===== config.mk =====
export PLATFORM = asap7
export DESIGN_NAME = alu_div_16
export DESIGN_NICKNAME = d
export VERILOG_FILES = /design/src/rtl/alu_div_pkg.sv /design/src/rtl/cla_16.sv /design/src/rtl/alu_div_16.sv
export SDC_FILE = /design/constraint.sdc
export NUM_CORES = 1
export LEC_CHECK = 0
export BUFFER_PORTS_ARGS = -buffer_cell BUFx4_ASAP7_75t_R
export CAP_MARGIN = 25
export CORE_UTILIZATION = 49
export CORNER = BC
export DETAILED_ROUTE_END_ITERATION = 8
export HOLD_SLACK_MARGIN = 2.0
export PLACE_DENSITY_LB_ADDON = 0.08
export REMOVE_ABC_BUFFERS = 1
export SYNTH_ARGS = -nofsm -noshare
export SYNTH_HDL_FRONTEND = slang
export SYNTH_HIERARCHICAL = 1
export SYNTH_MINIMUM_KEEP_SIZE = 0
export SYNTH_SLANG_ARGS = --single-unit

===== constraint.sdc =====
# times in ps, capacitances in fF
create_clock -name clk -period 380 [get_ports clk]
set_input_delay 38 -clock clk [delete_from_list [all_inputs] [get_ports clk]]
set_output_delay 38 -clock clk [all_outputs]
set_load 1 [all_outputs]

===== src/rtl/alu_div_pkg.sv =====
// Shared types and constants for the iterative restoring divider.
package alu_div_pkg;

    localparam int DIV_WIDTH = 16;
    localparam int DIV_CNT_W = $clog2(DIV_WIDTH);
    localparam logic [DIV_WIDTH-1:0] DIV_ZERO_QUOT = 16'hFFFF;

    typedef enum logic [1:0] {IDLE, RUN, FIX, DONE} div_state_t;

    // Two's-complement magnitude; -32768 maps to 16'h8000 and is used as unsigned 32768.
    function automatic logic [DIV_WIDTH-1:0] div_mag(input logic [DIV_WIDTH-1:0] x,
                                                     input logic sgn);
        return (sgn && x[DIV_WIDTH-1]) ? (~x + 1'b1) : x;
    endfunction

endpackage


===== src/rtl/cla_16.sv =====
// 16-bit carry-lookahead adder/subtractor: 4-bit lookahead groups, group carries chained.
module cla_16 (
    input  logic [15:0] a,
    input  logic [15:0] b,
    input  logic        sub,
    output logic [15:0] sum,
    output logic        cout
);

    logic [15:0] bx, g, p;
    logic [16:0] c;

    assign bx   = b ^ {16{sub}};
    assign g    = a & bx;
    assign p    = a ^ bx;
    assign c[0] = sub;

    for (genvar k = 0; k < 4; k++) begin : g_grp
        localparam int B = 4 * k;
        assign c[B+1] = g[B] | (p[B] & c[B]);
        assign c[B+2] = g[B+1] | (p[B+1] & g[B]) | (p[B+1] & p[B] & c[B]);
        assign c[B+3] = g[B+2] | (p[B+2] & g[B+1]) | (p[B+2] & p[B+1] & g[B])
                      | (p[B+2] & p[B+1] & p[B] & c[B]);
        assign c[B+4] = g[B+3] | (p[B+3] & g[B+2]) | (p[B+3] & p[B+2] & g[B+1])
                      | (p[B+3] & p[B+2] & p[B+1] & g[B])
                      | (p[B+3] & p[B+2] & p[B+1] & p[B] & c[B]);
    end

    assign sum  = p ^ c[15:0];
    assign cout = c[16];

endmodule


===== src/rtl/alu_div_16.sv =====
// Iterative 16-bit restoring divider (unsigned / two's-complement), one quotient bit per cycle.
// Optional build macro DIV_EARLY_EXIT_EN skips iteration when |dividend| < |divisor|.
module alu_div_16
    import alu_div_pkg::*;
#(
    parameter int WIDTH = DIV_WIDTH
) (
    input  logic             clk,
    input  logic             rst,
    input  logic             start,
    input  logic             signed_op,
    input  logic [WIDTH-1:0] dividend,
    input  logic [WIDTH-1:0] divisor,
    output logic             busy,
    output logic             done,
    output logic [WIDTH-1:0] quotient,
    output logic [WIDTH-1:0] remainder,
    output logic             div_by_zero
);

    div_state_t state_q, state_d;

    logic [WIDTH-1:0]     q_sh_q, q_sh_d;
    logic [WIDTH-1:0]     rem_q, rem_d;
    logic [WIDTH-1:0]     dvs_q, dvs_d;
    logic [DIV_CNT_W-1:0] cnt_q, cnt_d;
    logic                 qneg_q, qneg_d;
    logic                 rneg_q, rneg_d;
    logic                 dz_q, dz_d;
    logic [WIDTH-1:0]     quot_q, quot_d;
    logic [WIDTH-1:0]     remo_q, remo_d;
    logic                 dbz_q, dbz_d;

    logic [WIDTH-1:0] mag_a, mag_b, trial;
    logic             no_borrow, nonneg;

    assign mag_a = div_mag(dividend, signed_op);
    assign mag_b = div_mag(divisor, signed_op);

    // The remainder never reaches the divisor, so the 17th bit of the shifted
    // partial remainder is just rem_q's MSB; the adder handles the low 16 bits.
    cla_16 u_trial (
        .a   ({rem_q[WIDTH-2:0], q_sh_q[WIDTH-1]}),
        .b   (dvs_q),
        .sub (1'b1),
        .sum (trial),
        .cout(no_borrow)
    );

    assign nonneg = rem_q[WIDTH-1] | no_borrow;

    always_comb begin
        state_d = state_q;
        q_sh_d  = q_sh_q;
        rem_d   = rem_q;
        dvs_d   = dvs_q;
        cnt_d   = cnt_q;
        qneg_d  = qneg_q;
        rneg_d  = rneg_q;
        dz_d    = dz_q;
        quot_d  = quot_q;
        remo_d  = remo_q;
        dbz_d   = dbz_q;
        case (state_q)
            IDLE: begin
                if (start) begin
                    qneg_d = signed_op & (dividend[WIDTH-1] ^ divisor[WIDTH-1]);
                    rneg_d = signed_op & dividend[WIDTH-1];
                    dvs_d  = mag_b;
                    rem_d  = '0;
                    q_sh_d = mag_a;
                    cnt_d  = '0;
                    dz_d   = 1'b0;
                    // Divide-by-zero results are staged so FIX passes them through unchanged.
                    if (divisor == '0) begin
                        dz_d    = 1'b1;
                        q_sh_d  = DIV_ZERO_QUOT;
                        rem_d   = dividend;
                        qneg_d  = 1'b0;
                        rneg_d  = 1'b0;
                        state_d = FIX;
                    end
`ifdef DIV_EARLY_EXIT_EN
                    else if (mag_a < mag_b) begin
                        q_sh_d  = '0;
                        rem_d   = mag_a;
                        state_d = FIX;
                    end
`endif
                    else begin
                        state_d = RUN;
                    end
                end
            end
            RUN: begin
                q_sh_d = {q_sh_q[WIDTH-2:0], nonneg};
                rem_d  = nonneg ? trial : {rem_q[WIDTH-2:0], q_sh_q[WIDTH-1]};
                cnt_d  = cnt_q + 1'b1;
                if (cnt_q == DIV_CNT_W'(WIDTH - 1)) state_d = FIX;
            end
            FIX: begin
                quot_d  = qneg_q ? -q_sh_q : q_sh_q;
                remo_d  = rneg_q ? -rem_q : rem_q;
                dbz_d   = dz_q;
                state_d = DONE;
            end
            DONE:    state_d = IDLE;
            default: state_d = IDLE;
        endcase
    end

    always_ff @(posedge clk) begin
        if (rst) begin
            state_q <= IDLE;
            q_sh_q  <= '0;
            rem_q   <= '0;
            dvs_q   <= '0;
            cnt_q   <= '0;
            qneg_q  <= 1'b0;
            rneg_q  <= 1'b0;
            dz_q    <= 1'b0;
            quot_q  <= '0;
            remo_q  <= '0;
            dbz_q   <= 1'b0;
        end else begin
            state_q <= state_d;
            q_sh_q  <= q_sh_d;
            rem_q   <= rem_d;
            dvs_q   <= dvs_d;
            cnt_q   <= cnt_d;
            qneg_q  <= qneg_d;
            rneg_q  <= rneg_d;
            dz_q    <= dz_d;
            quot_q  <= quot_d;
            remo_q  <= remo_d;
            dbz_q   <= dbz_d;
        end
    end

    assign busy        = (state_q == RUN) || (state_q == FIX);
    assign done        = (state_q == DONE);
    assign quotient    = quot_q;
    assign remainder   = remo_q;
    assign div_by_zero = dbz_q;

endmodule


==> impl_metrics.sql, run 1 <==
INSERT INTO impl_metrics (metric_group, metric, value, unit) VALUES
('worst_hold_path', 'min_path_type', 'in -> reg', ''),
('critical_path', 'critPathCapture', 'rem_q[0]', ''),
('critical_path', 'cell_with_the_largest_stage_delay_on_the_worst_path', 'DFFHQNx1', ''),
('finish', 'layout-drive-gt1-share', '39.6', '%'),
('critical_path', 'crit_path_start', 'rem_q[5]', ''),
('clocking', 'cts_resized', '0', ''),
('floorplan', 'floorplan.initialDensity', '50.3', '%'),
('critical_path', 'timing.critical_path.slowest_cell_delay', '40', 'ps'),
('place', 'placed_cells', '977', ''),
('global_routing', 'grt_max_degree', '49', ''),
('synth', 'async_flop_share', '0', '%'),
('timing', 'setup_viol', '0', ''),
('route', 'drc', '0', ''),
('clocking', 'cts_tree', 'built', ''),
('synth', 'avgSynthCellArea', '0.120', 'sq um'),
('critical_path', 'arrival', '395', 'ps'),
('global_routing', 'grt-ovfl-total', '0', ''),
('place', 'hpwl', '1590', 'um'),
('finish', 'fill_cells', '1071', ''),
('finish', 'design.final.nets', '928', ''),
('clocking', 'worst_setup_hold_path_clk_slew', '22', 'ps'),
('route', 'dr.first_iter.drc_count', '174', ''),
('critical_path', 'ff2ff_setup_slack', '21', 'ps'),
('run_status', 'outcome', 'finished clean', ''),
('finish', 'antenna_cells', '0', ''),
('critical_path', 'critPathCaptureType', 'register', ''),
('timing', 'worst_slew_pin_slew', '160', 'ps'),
('critical_path', 'critPathKind', 'reg -> reg', ''),
('route', 'drt_pass1_iterations', '4', ''),
('synth', 'synthTopCellsByArea', 'DFFHQNx1, XNOR2x2, AO21x1, OA211x2, INVx1', ''),
('finish', 'area_growth_syn_to_layout', '9.22', '%'),
('clocking', 'cts_root_buf', 'BUFx4', ''),
('clocking', 'clk_latency', '50', 'ps'),
('floorplan', 'core_area', '201', 'sq um'),
('timing', 'rsz0062_at_grt', 'no', ''),
('place', 'dpl_cell_area', '108', 'sq um'),
('route', 'route.detailed.vias_per_inst', '7.42', ''),
('synth', 'post_synth_num_cell_types', '39', ''),
('synth', 'post-synth-top-area-cell', 'DFFHQNx1', ''),
('critical_path', 'critical_path.n_buffers_inverters', '2', ''),
('route', 'wirelength', '2110', 'um'),
('flow_run', 'max_cap_viol_count', '0', ''),
('timing', 'max-slew-margin-rel', '50.0', '%'),
('synth', 'synth_top_cell_area_share', '26.0', '%'),
('synth', 'ys_dominant_reg_cell', 'DFFHQNx1', ''),
('synth', 'ys_seq_elements', '90', ''),
('place', 'gp_congestion', '0.562', ''),
('floorplan', 'die_height', '16.4', 'um'),
('power', 'vdd_drop_max', '0.00361', 'V'),
('critical_path', 'cell_chain_of_the_critical_path', 'INVx1 > XOR2x2 > NOR2x1 > AO21x1 > AO221x1 > AO31x2 > AO21x2 > AO21x2 > MAJx2 > BUFx6f > OR3x1 > AO21x1 > OA211x2 > AOI211x1', ''),
('finish', 'stdcell_count', '993', ''),
('timing', 'fmax', '2790', 'MHz'),
('clocking', 'postCtsSetupRepairBufs', '0', ''),
('clocking', 'cts.path.max_buffers', '2', ''),
('route', 'routed-wl-m4', '145', 'um'),
('route', 'ant_nets', '0', ''),
('clocking', 'cts.htree.levels', '3', ''),
('route', 'wl_per_cell', '2.12', 'um'),
('critical_path', 'path_depth', '14', ''),
('critical_path', 'r2r-start', 'rem_q[5]', ''),
('route', 'm2_length', '888', 'um'),
('global_routing', 'aggregate_global_route_resource_usage', '9.73', '%'),
('place', 'numPortBuffers', '70', ''),
('critical_path', 'required_worst_endpoint', '417', 'ps'),
('clocking', 'cts-buffers-inserted', '9', ''),
('timing', 'timing_max_transition_violations_final', '0', ''),
('critical_path', 'critical_path.top_delay_family', 'compound AO/OA/AOI/OAI gates', ''),
('synth', 'postSynthCellCount', '845', ''),
('finish', 'fraction_of_the_core_area_covered_by_cells_at_the_end_of_the_flow', '54.9', '%'),
('critical_path', 'critical_path.max_fanout', '15', ''),
('timing', 'hold_viol_final', '0', '');
-- placed cells by master (no fill, tap or decap), drive strengths merged, types with 10 or more instances in the layout --
cell type  netlist  routed
AND3            30      30
NAND2           20      20
OAI21           32      32
AO21            93      93
DFFHQN          90      90
INV            121     124
OR3             42      42
AND2            35      35
AOI21           25      25
OA21            47      47
BUF             61     101
OR2             17      17
XOR2            28      28
AO221           10      10
OA211           50      50
AOI211          16      16
NOR2            20      20
XNOR2           58      58
-- Yosys cell counts, types with 16 or more instances --
master      n
INVx1     121
AO21x1     91
DFFHQNx1   90
BUFx2      59
XNOR2x2    56
OA211x2    50
OA21x2     47
OR3x1      39
AND2x2     35
OAI21x1    32
AND3x1     30
XOR2x2     27
AOI21x1    25
NAND2x1    20
NOR2x1     20
AOI211x1   16
OR2x2      16
-- how the worst min path moves through the flow --
stage | start | end | slack (ps) | cells past startpoint
6_report | divisor[15] | dvs_q[15] | 11 | 2
5_1_grt | divisor[15] | dvs_q[15] | 9 | 2
4_1_cts | divisor[15] | dvs_q[15] | 10 | 2
3_5_place_dp | dvs_q[9] | dvs_q[9] | 45 | 2
3_3_place_gp | dvs_q[9] | dvs_q[9] | 43 | 2
2_1_floorplan | rst | cnt_q[1] | 33 | 1
-- sequential cells by signal, summed over array words and instances, names as in the netlist, 2 cells and up --
register and count:
dvs_q 16, quotient 16, rem_q 16, remainder 16, cnt_q 4, state_q 2, q_sh_q 16
-- final cells by class --
class	count	area, sq um	share of cell area (%)
multi-input combinational	572	64.9	58.8
sequential	90	26.2	23.8
timing repair buffer	88	8.84	8.01
inverter	121	5.29	4.80
tap	104	3.03	2.75
clock buffer	13	1.66	1.51
clock inverter	3	0.335	0.304
tie	2	0.0875	0.0793
-- kinds of logic (layout without fill, tap and decap cells) --
family	after synthesis	in the layout	synth area share [%]
compound gates	290	290	31.9
xor+xnor	86	86	13.7
fa+ha+maj	12	12	2.14
buf+inv	182	225	9.78
flops	90	90	26.0
other cells	1	2	0.0433
simple gates	184	184	16.4
-- routing by layer --
metal	vias up	part of all wire (%)	global-route usage (%)
M1	2935	-	-
M6	0	0	0
M4	45	6.9	1.70
M7	-	0	0
M2	4044	42	23.9
M5	0	2.1	2.24
M3	348	49	19.4
-- power by group --
group	switching, mW	internal, mW
Combinational	0.278	0.302
Clock	0.137	0.115
Sequential	0.0367	0.413
Total	0.451	0.830
-- metrics by stage --
step                setup slack [ps]  power, mW  hold WS, ps
floorplan                       26.2      0.934         32.7
global placement                36.9       1.04         43.3
detailed placement              30.6       1.04         44.6
CTS                             23.7       1.28         9.73
global route                    10.8       1.32         8.92
finish                          21.2       1.28         10.7
Note: power is estimated with default switching activity, not from simulation.
==> run 2: changes to the inputs <==
--- a/config.mk
+++ b/config.mk
@@ -9,6 +9,7 @@
 export CAP_MARGIN = 25
 export CORE_UTILIZATION = 49
 export CORNER = BC
+export CTS_BUF_LIST = BUFx4_ASAP7_75t_R BUFx8_ASAP7_75t_R
 export DETAILED_ROUTE_END_ITERATION = 8
 export HOLD_SLACK_MARGIN = 2.0
 export PLACE_DENSITY_LB_ADDON = 0.08
==> run 2 against run 1 <==
Effect of this change: via count grew 0.14%; clock skew shrank 0.13 ps; die area is the same; flip-flop and latch count is the same; fmax is essentially flat; sequential share of layout area is essentially flat; power shrank 1.5%; first-iteration DRC count shrank 9.8%; combinational power is essentially flat; worst setup slack is essentially flat; highest routed layer unchanged.
==> impl_metrics.sql, run 2 (synthesis gave the netlist of run 1 again) <==
INSERT INTO impl_metrics (metric_group, metric, value, unit) VALUES
('global_routing', 'grt_first_pass_wirelength', '3390', 'um'),
('power', 'total_switching_power', '451', 'uW'),
('finish', 'area_growth_syn_to_layout', '9.02', '%'),
('finish', 'multi_input_area', '64.9', 'sq um'),
('finish', 'final-seq-area', '26.2', 'sq um'),
('power', 'combinationalPowerShare', '46.0', '%'),
('timing', 'worst_slew_pin_slew', '160', 'ps'),
('global_routing', 'grt_use_m3', '19.4', '%'),
('floorplan', 'io-pin-count', '71', ''),
('floorplan', 'die_height', '16.4', 'um'),
('power', 'cell_internal_pwr', '811', 'uW'),
('worst_hold_path', 'min_path_type', 'in -> reg', ''),
('global_routing', 'grt_max_degree', '49', ''),
('route', 'dr.first_iter.drc_count', '157', ''),
('clocking', 'worst_setup_hold_path_clk_slew', '22', 'ps'),
('finish', 'fill_cells', '1072', ''),
('power', 'seq_power_share', '35.6', '%'),
('timing', 'setup_viol', '0', ''),
('clocking', 'cts_tree', 'built', ''),
('timing', 'timing_max_transition_violations_final', '0', ''),
('clocking', 'cts_root_buf', 'BUFx4', ''),
('timing', 'final.min_clock_period', '359', 'ps'),
('clocking', 'cts.htree.levels', '3', ''),
('floorplan', 'die-area', '268', 'sq um'),
('power', 'vdd_drop_max', '0.00269', 'V'),
('finish', 'antenna_cells', '0', ''),
('critical_path', 'required_worst_endpoint', '416', 'ps'),
('timing', 'max-slew-margin-rel', '50.0', '%'),
('route', 'route.detailed.vias_per_inst', '7.43', ''),
('timing', 'clock_skew', '4.44', 'ps'),
('critical_path', 'critical_path.n_buffers_inverters', '2', ''),
('route', 'wirelength', '2110', 'um'),
('timing', 'fmax', '2790', 'MHz'),
('critical_path', 'critPathKind', 'reg -> reg', ''),
('place', 'gp_congestion', '0.562', ''),
('floorplan', 'die_width', '16.4', 'um'),
('global_routing', 'grt-ovfl-total', '0', ''),
('floorplan', 'floorplan.initialDensity', '50.3', '%'),
('floorplan', 'core_area', '201', 'sq um'),
('place', 'hpwl', '1590', 'um'),
('finish', 'fraction_of_the_core_area_covered_by_cells_at_the_end_of_the_flow', '54.8', '%'),
('place', 'numPortBuffers', '70', ''),
('global_routing', 'vias_in_the_first_global_route', '6727', ''),
('critical_path', 'timing.critical_path.slowest_cell_delay', '40', 'ps'),
('floorplan', 'placement_rows', '52', ''),
('global_routing', 'use_m2', '23.9', '%'),
('timing', 'final_period_utilization', '94.4', '%'),
('place', 'dpl_cell_area', '108', 'sq um'),
('global_routing', 'globalRoute.busiestLayer', 'M2', ''),
('clocking', 'clock_sink_count', '90', ''),
('timing', 'rsz0062_at_grt', 'no', ''),
('critical_path', 'startpoint_class_of_the_critical_path', 'register', ''),
('critical_path', 'cell_chain_of_the_critical_path', 'INVx1 > XOR2x2 > NOR2x1 > AO21x1 > AO221x1 > AO31x2 > AO21x2 > AO21x2 > MAJx2 > BUFx6f > OR3x1 > AO21x1 > OA211x2 > AOI211x1', ''),
('timing', 'timing.setup.tns', '0', 'ps'),
('critical_path', 'critical_path.top_delay_family', 'compound AO/OA/AOI/OAI gates', ''),
('critical_path', 'critPathCaptureType', 'register', ''),
('critical_path', 'ff2ff_setup_slack', '21', 'ps'),
('power', 'switching_share', '35.7', '%'),
('finish', 'mostFrequentLayoutCells', 'INVx1, AO21x1, DFFHQNx1, BUFx4, XNOR2x2', ''),
('route', 'dr_total_vias', '7382', ''),
('run_status', 'outcome', 'finished clean', ''),
('clocking', 'postCtsSetupRepairBufs', '0', ''),
('critical_path', 'arrival', '395', 'ps'),
('clocking', 'clk_latency', '50', 'ps'),
('finish', 'mostFrequentLayoutCell', 'INVx1', ''),
('clocking', 'cts.path.max_buffers', '2', ''),
('finish', 'design.final.nets', '928', ''),
('critical_path', 'critical_path.max_fanout', '15', ''),
('route', 'wl_per_cell', '2.12', 'um'),
('finish', 'final_cell_area', '110', 'sq um'),
('flow_run', 'max_cap_viol_count', '0', ''),
('clocking', 'cts_resized', '0', ''),
('clocking', 'cts_hold_buffers', '0', ''),
('global_routing', 'aggregate_global_route_resource_usage', '9.73', '%'),
('critical_path', 'cell_with_the_largest_stage_delay_on_the_worst_path', 'DFFHQNx1', ''),
('route', 'ant_nets', '0', ''),
('global_routing', 'use_m4', '1.70', '%'),
('finish', 'layout-drive-gt1-share', '39.6', '%'),
('route', 'drt_pass1_iterations', '4', ''),
('route', 'drc', '0', ''),
('power', 'clock_power_share', '18.4', '%'),
('timing', 'hold_viol_final', '0', ''),
('power', 'power.density', '11500', 'nW/um^2'),
('power', 'p_leak', '73.9', 'nW'),
('clocking', 'cts-buffers-inserted', '9', '');
run 2: changes by cell type in the layout (fill, tap and decap cells not counted), sizes merged:
cell  delta
BUF      -1
INV      +1
run 2: final timing paths:
check,start,endpoint,cells after the start
worst max register to register,rem_q[5],rem_q[0],14
worst min-delay path,divisor[15],dvs_q[15],2
worst max-delay path,rem_q[5],rem_q[0],14
worst min register to register,dvs_q[9],dvs_q[9],2
run 2: through the flow:
step / setup slack (ps) / power (mW) / hold WS (ps) / cells
CTS: 23.7 / 1.26 / 9.72 / 993
floorplan: 26.2 / 0.934 / 32.7 / 785
finish: 21.2 / 1.26 / 10.8 / 993
global placement: 36.9 / 1.04 / 43.3 / 977
global route: 10.8 / 1.30 / 8.89 / 993
detailed placement: 30.6 / 1.04 / 44.6 / 977
run 2: worst reg2reg max path, stage by stage (launching register included):
cell      delay [ps]
DFFHQNx1          40
INVx1             25
XOR2x2            35
NOR2x1             8
AO21x1            17
AO221x1           22
AO31x2            19
AO21x2            23
AO21x2            23
MAJx2             34
BUFx6f            25
OR3x1             25
AO21x1            15
OA211x2           26
AOI211x1          11
run 2: routing by layer:
metal / vias to the layer above / wire (um) / part of all wire (%)
M7: - / 0 / 0
M6: 0 / 0 / 0
M5: 0 / 44 / 2.1
M4: 45 / 146 / 6.9
M3: 352 / 1030 / 49
M2: 4050 / 888 / 42
M1: 2935 / - / -
run 2: area by class of cell:
class	count	area share [%]
multi-input combinational	572	58.9
sequential	90	23.8
timing repair buffer	88	8.02
inverter	121	4.80
tap	104	2.75
clock buffer	12	1.24
clock inverter	4	0.384
tie	2	0.0794
run 2: power by group through the flow:
stage / clock network (mW) / logic (mW) / registers [mW]
floorplan: 0 / 0.469 / 0.465
global placement: 0 / 0.572 / 0.464
detailed placement: 0 / 0.578 / 0.464
CTS: 0.234 / 0.580 / 0.450
global route: 0.243 / 0.605 / 0.452
finish: 0.232 / 0.580 / 0.450
==> run 3: changes to the inputs <==
--- a/config.mk
+++ b/config.mk
@@ -5,6 +5,7 @@
 export SDC_FILE = /design/constraint.sdc
 export NUM_CORES = 1
 export LEC_CHECK = 0
+export ABC_AREA = 1
 export BUFFER_PORTS_ARGS = -buffer_cell BUFx4_ASAP7_75t_R
 export CAP_MARGIN = 25
 export CORE_UTILIZATION = 49
@@ -14,6 +15,7 @@
 export HOLD_SLACK_MARGIN = 2.0
 export PLACE_DENSITY_LB_ADDON = 0.08
 export REMOVE_ABC_BUFFERS = 1
+export SKIP_LAST_GASP = 1
 export SYNTH_ARGS = -nofsm -noshare
 export SYNTH_HDL_FRONTEND = slang
 export SYNTH_HIERARCHICAL = 1
==> run 3 against run 2 <==
Effect of this change: fmax increased by 12%; first-iteration DRC count decreased by 20%; sequential share of layout area shrank 1.0 points; non-clock buffer count down 10; flip-flop and latch count unchanged; synthesized cell count up 8.3%; combinational power increased by 42%; wire length shrank 10%; power increased by 21%; worst setup slack improved by 37 ps; cell count increased by 8.1%; synthesized area grew 5.0%; critical path type unchanged.
==> impl_metrics.sql, run 3 <==
INSERT INTO impl_metrics (metric_group, metric, value, unit) VALUES
('synth', 'synthTopCellsByArea', 'DFFHQNx1, XOR2x2, AOI21x1, OA21x2, AO21x1', ''),
('synth', 'synth_top_cell_area_share', '24.7', '%'),
('route', 'dr.first_iter.drc_count', '125', ''),
('finish', 'antenna_cells', '0', ''),
('route', 'wirelength', '1890', 'um'),
('critical_path', 'rr_endpoint', 'rem_q[1]', ''),
('finish', 'mostFrequentLayoutCells', 'INVx1, AO21x1, DFFHQNx1, OA21x2, BUFx4', ''),
('critical_path', 'cell_with_the_largest_stage_delay_on_the_worst_path', 'DFFHQNx1', ''),
('worst_hold_path', 'timing.hold.worst_endpoint', 'dvs_q[14]', ''),
('route', 'dr_total_vias', '6969', ''),
('power', 'combinationalPowerShare', '53.7', '%'),
('synth', 'synth_common_cells', 'INVx1, AO21x1, DFFHQNx1, OA21x2', ''),
('timing', 'hold_viol_final', '0', ''),
('critical_path', 'critical_path.top_delay_family', 'simple AND/OR/NAND/NOR gates', ''),
('floorplan', 'core_area', '214', 'sq um'),
('route', 'ant_nets', '0', ''),
('floorplan', 'die_width', '16.7', 'um'),
('timing', 'fmax', '3110', 'MHz'),
('synth', 'ys_seq_elements', '90', ''),
('power', 'switching_share', '40.9', '%'),
('timing', 'setup_viol', '0', ''),
('finish', 'fill_cells', '1267', ''),
('critical_path', 'arrival', '362', 'ps'),
('synth', 'synth_warnings', '33', ''),
('critical_path', 'cell_chain_of_the_critical_path', 'INVx1 > XOR2x2 > NAND2x1 > NOR2x2 > NAND3x1 > NAND2x2 > INVx2 > AOI21x1 > NOR2x1 > OAI21x1 > NOR2x1 > BUFx6f > AO21x1 > OA21x2 > AOI21x1', ''),
('global_routing', 'grt-ovfl-total', '0', ''),
('place', 'gp_congestion', '0.569', ''),
('critical_path', 'startpoint_class_of_the_critical_path', 'register', ''),
('global_routing', 'grt_max_degree', '36', ''),
('timing', 'final_period_utilization', '84.7', '%'),
('power', 'vdd_drop_max', '0.00348', 'V'),
('finish', 'layout-drive-gt1-share', '31.9', '%'),
('place', 'hpwl', '1480', 'um'),
('synth', 'post_synth_num_cell_types', '32', ''),
('power', 'power', '1.53', 'mW'),
('clocking', 'cts_tree', 'built', ''),
('worst_hold_path', 'min_path_type', 'in -> reg', ''),
('power', 'seq_power_share', '32.1', '%'),
('critical_path', 'critical_path.n_buffers_inverters', '3', ''),
('critical_path', 'r2r_worst_path_depth', '15', ''),
('clocking', 'cts-buffers-inserted', '9', ''),
('finish', 'area_growth_syn_to_layout', '8.44', '%'),
('critical_path', 'ff2ff_setup_slack', '58', 'ps'),
('clocking', 'worst_setup_hold_path_clk_slew', '23', 'ps'),
('global_routing', 'aggregate_global_route_resource_usage', '8.54', '%'),
('timing', 'worst_slew_pin_slew', '166', 'ps'),
('critical_path', 'critical_path.max_fanout', '23', ''),
('timing', 'holdWs', '7.07', 'ps'),
('timing', 'final.min_clock_period', '322', 'ps'),
('route', 'wl_per_cell', '1.76', 'um'),
('floorplan', 'placement_rows', '54', ''),
('critical_path', 'critPathKind', 'reg -> reg', ''),
('power', 'cell_internal_pwr', '905', 'uW'),
('floorplan', 'floorplan.initialDensity', '49.6', '%'),
('synth', 'netlist_area', '106', 'sq um'),
('flow_run', 'max_cap_viol_count', '0', ''),
('route', 'drc', '0', ''),
('clocking', 'clock_sink_count', '90', ''),
('clocking', 'cts.htree.levels', '3', ''),
('worst_hold_path', 'worst_hold_path_cell_count', '3', ''),
('route', 'route.detailed.vias_per_inst', '6.49', ''),
('worst_hold_path', 'hp-start', 'divisor[14]', ''),
('power', 'total_switching_power', '627', 'uW'),
('timing', 'clock_skew', '3.89', 'ps'),
('place', 'placed_cells', '1057', ''),
('route', 'drt_pass1_iterations', '3', ''),
('power', 'p_leak', '75.1', 'nW'),
('global_routing', 'vias_in_the_first_global_route', '6698', ''),
('floorplan', 'die_height', '16.7', 'um'),
('clocking', 'cts_root_buf', 'BUFx4', ''),
('finish', 'design.final.nets', '1004', ''),
('critical_path', 'required_worst_endpoint', '421', 'ps'),
('synth', 'postSynthCellCount', '915', ''),
('floorplan', 'die-area', '279', 'sq um'),
('clocking', 'postCtsSetupRepairBufs', '0', ''),
('floorplan', 'io-pin-count', '71', ''),
('critical_path', 'crit_path_start', 'rem_q[9]', ''),
('critical_path', 'timing.critical_path.slowest_cell_delay', '50', 'ps'),
('timing', 'timing_max_transition_violations_final', '0', ''),
('run_status', 'outcome', 'finished clean', ''),
('synth', 'synth-seq-area-share', '24.7', '%'),
('synth', 'async_flop_share', '0', '%'),
('synth', 'avgSynthCellArea', '0.116', 'sq um'),
('global_routing', 'grt_first_pass_wirelength', '3130', 'um'),
('clocking', 'clk_latency', '50', 'ps'),
('clocking', 'cts.path.max_buffers', '2', ''),
('synth', 'ys_dominant_reg_cell', 'DFFHQNx1', ''),
('timing', 'rsz0062_at_grt', 'no', ''),
('place', 'numPortBuffers', '70', ''),
('critical_path', 'r2r-start', 'rem_q[9]', ''),
('critical_path', 'critPathCaptureType', 'register', ''),
('finish', 'stdcell_count', '1073', ''),
('timing', 'max-slew-margin-rel', '48.2', '%'),
('clocking', 'cts_resized', '0', ''),
('synth', 'synth_most_common_cell', 'INVx1', ''),
('power', 'power.density', '13300', 'nW/um^2'),
('power', 'clock_power_share', '14.1', '%'),
('timing', 'timing.setup.tns', '0', 'ps'),
('clocking', 'cts_hold_buffers', '0', ''),
('finish', 'mostFrequentLayoutCell', 'INVx1', ''),
('synth', 'post-synth-top-area-cell', 'DFFHQNx1', '');
[run 3: changes by cell type after synthesis, moves of 40 or more]
cell and change:
XNOR2x2 -44, AOI21x1 +53, XOR2x2 +40, OA211x2 -46, NOR2x1 +58, NAND2x1 +57
[run 3: routing by layer]
layer | vias up | wire, um | global-route usage (%)
M1 | 2968 | - | -
M2 | 3733 | 781 | 19.3
M3 | 217 | 964 | 18.0
M4 | 51 | 103 | 1.88
M5 | 0 | 42 | 2.01
M6 | 0 | 0 | 0
M7 | - | 0 | 0
[run 3: worst max path at each step]
stage / depth (start not counted) / slack (ps) / endpoint
final: 15 / 58 / rem_q[1]
after global routing: 15 / 47 / rem_q[1]
after CTS: 15 / 61 / rem_q[1]
after detailed placement: 15 / 61 / rem_q[2]
after global placement: 15 / 63 / rem_q[2]
after floorplan: 15 / 29 / rem_q[0]
[run 3: kinds of logic after synthesis]
group           synth area share, %
compound gates                 29.0
simple gates                   22.2
buf+inv                        10.0
flops                          24.7
xor+xnor                       12.4
fa+ha+maj                      1.54
other cells                  0.0412
[run 3: worst min-delay path, delay by kind of cell]
family	cells	cell delay, ps
AOI/OAI and AO/OA	2	16
buffers and inverters	1	17
[run 3: area by class of cell]
type | instances | area, sq um | area share (%)
sequential | 90 | 26.2 | 22.8
inverter | 157 | 6.94 | 6.03
tap | 108 | 3.15 | 2.74
timing repair buffer | 78 | 7.90 | 6.87
clock buffer | 10 | 1.09 | 0.950
clock inverter | 6 | 0.496 | 0.431
tie | 1 | 0.0437 | 0.0380
multi-input combinational | 623 | 69.2 | 60.1
[run 3: power by group through the flow]
stage / sequential [mW] / clock [mW] / combinational, mW
4_1_cts: 0.493 / 0.221 / 0.828
6_report: 0.493 / 0.216 / 0.824
5_1_grt: 0.497 / 0.231 / 0.865
3_5_place_dp: 0.507 / 0 / 0.827
3_3_place_gp: 0.508 / 0 / 0.826
2_1_floorplan: 0.502 / 0 / 0.714
[run 3: metrics by stage]
| step | worst slack (ps) | cell area [sq um] | util [%] |
|---|---|---|---|
| floorplan | 29.4 | 102 | - |
| detailed placement | 60.9 | 113 | 53.0 |
| global placement | 63.2 | 113 | 53.0 |
| global route | 46.7 | 115 | 53.7 |
| CTS | 61.0 | 115 | 53.7 |
| finish | 58.2 | 115 | 53.7 |
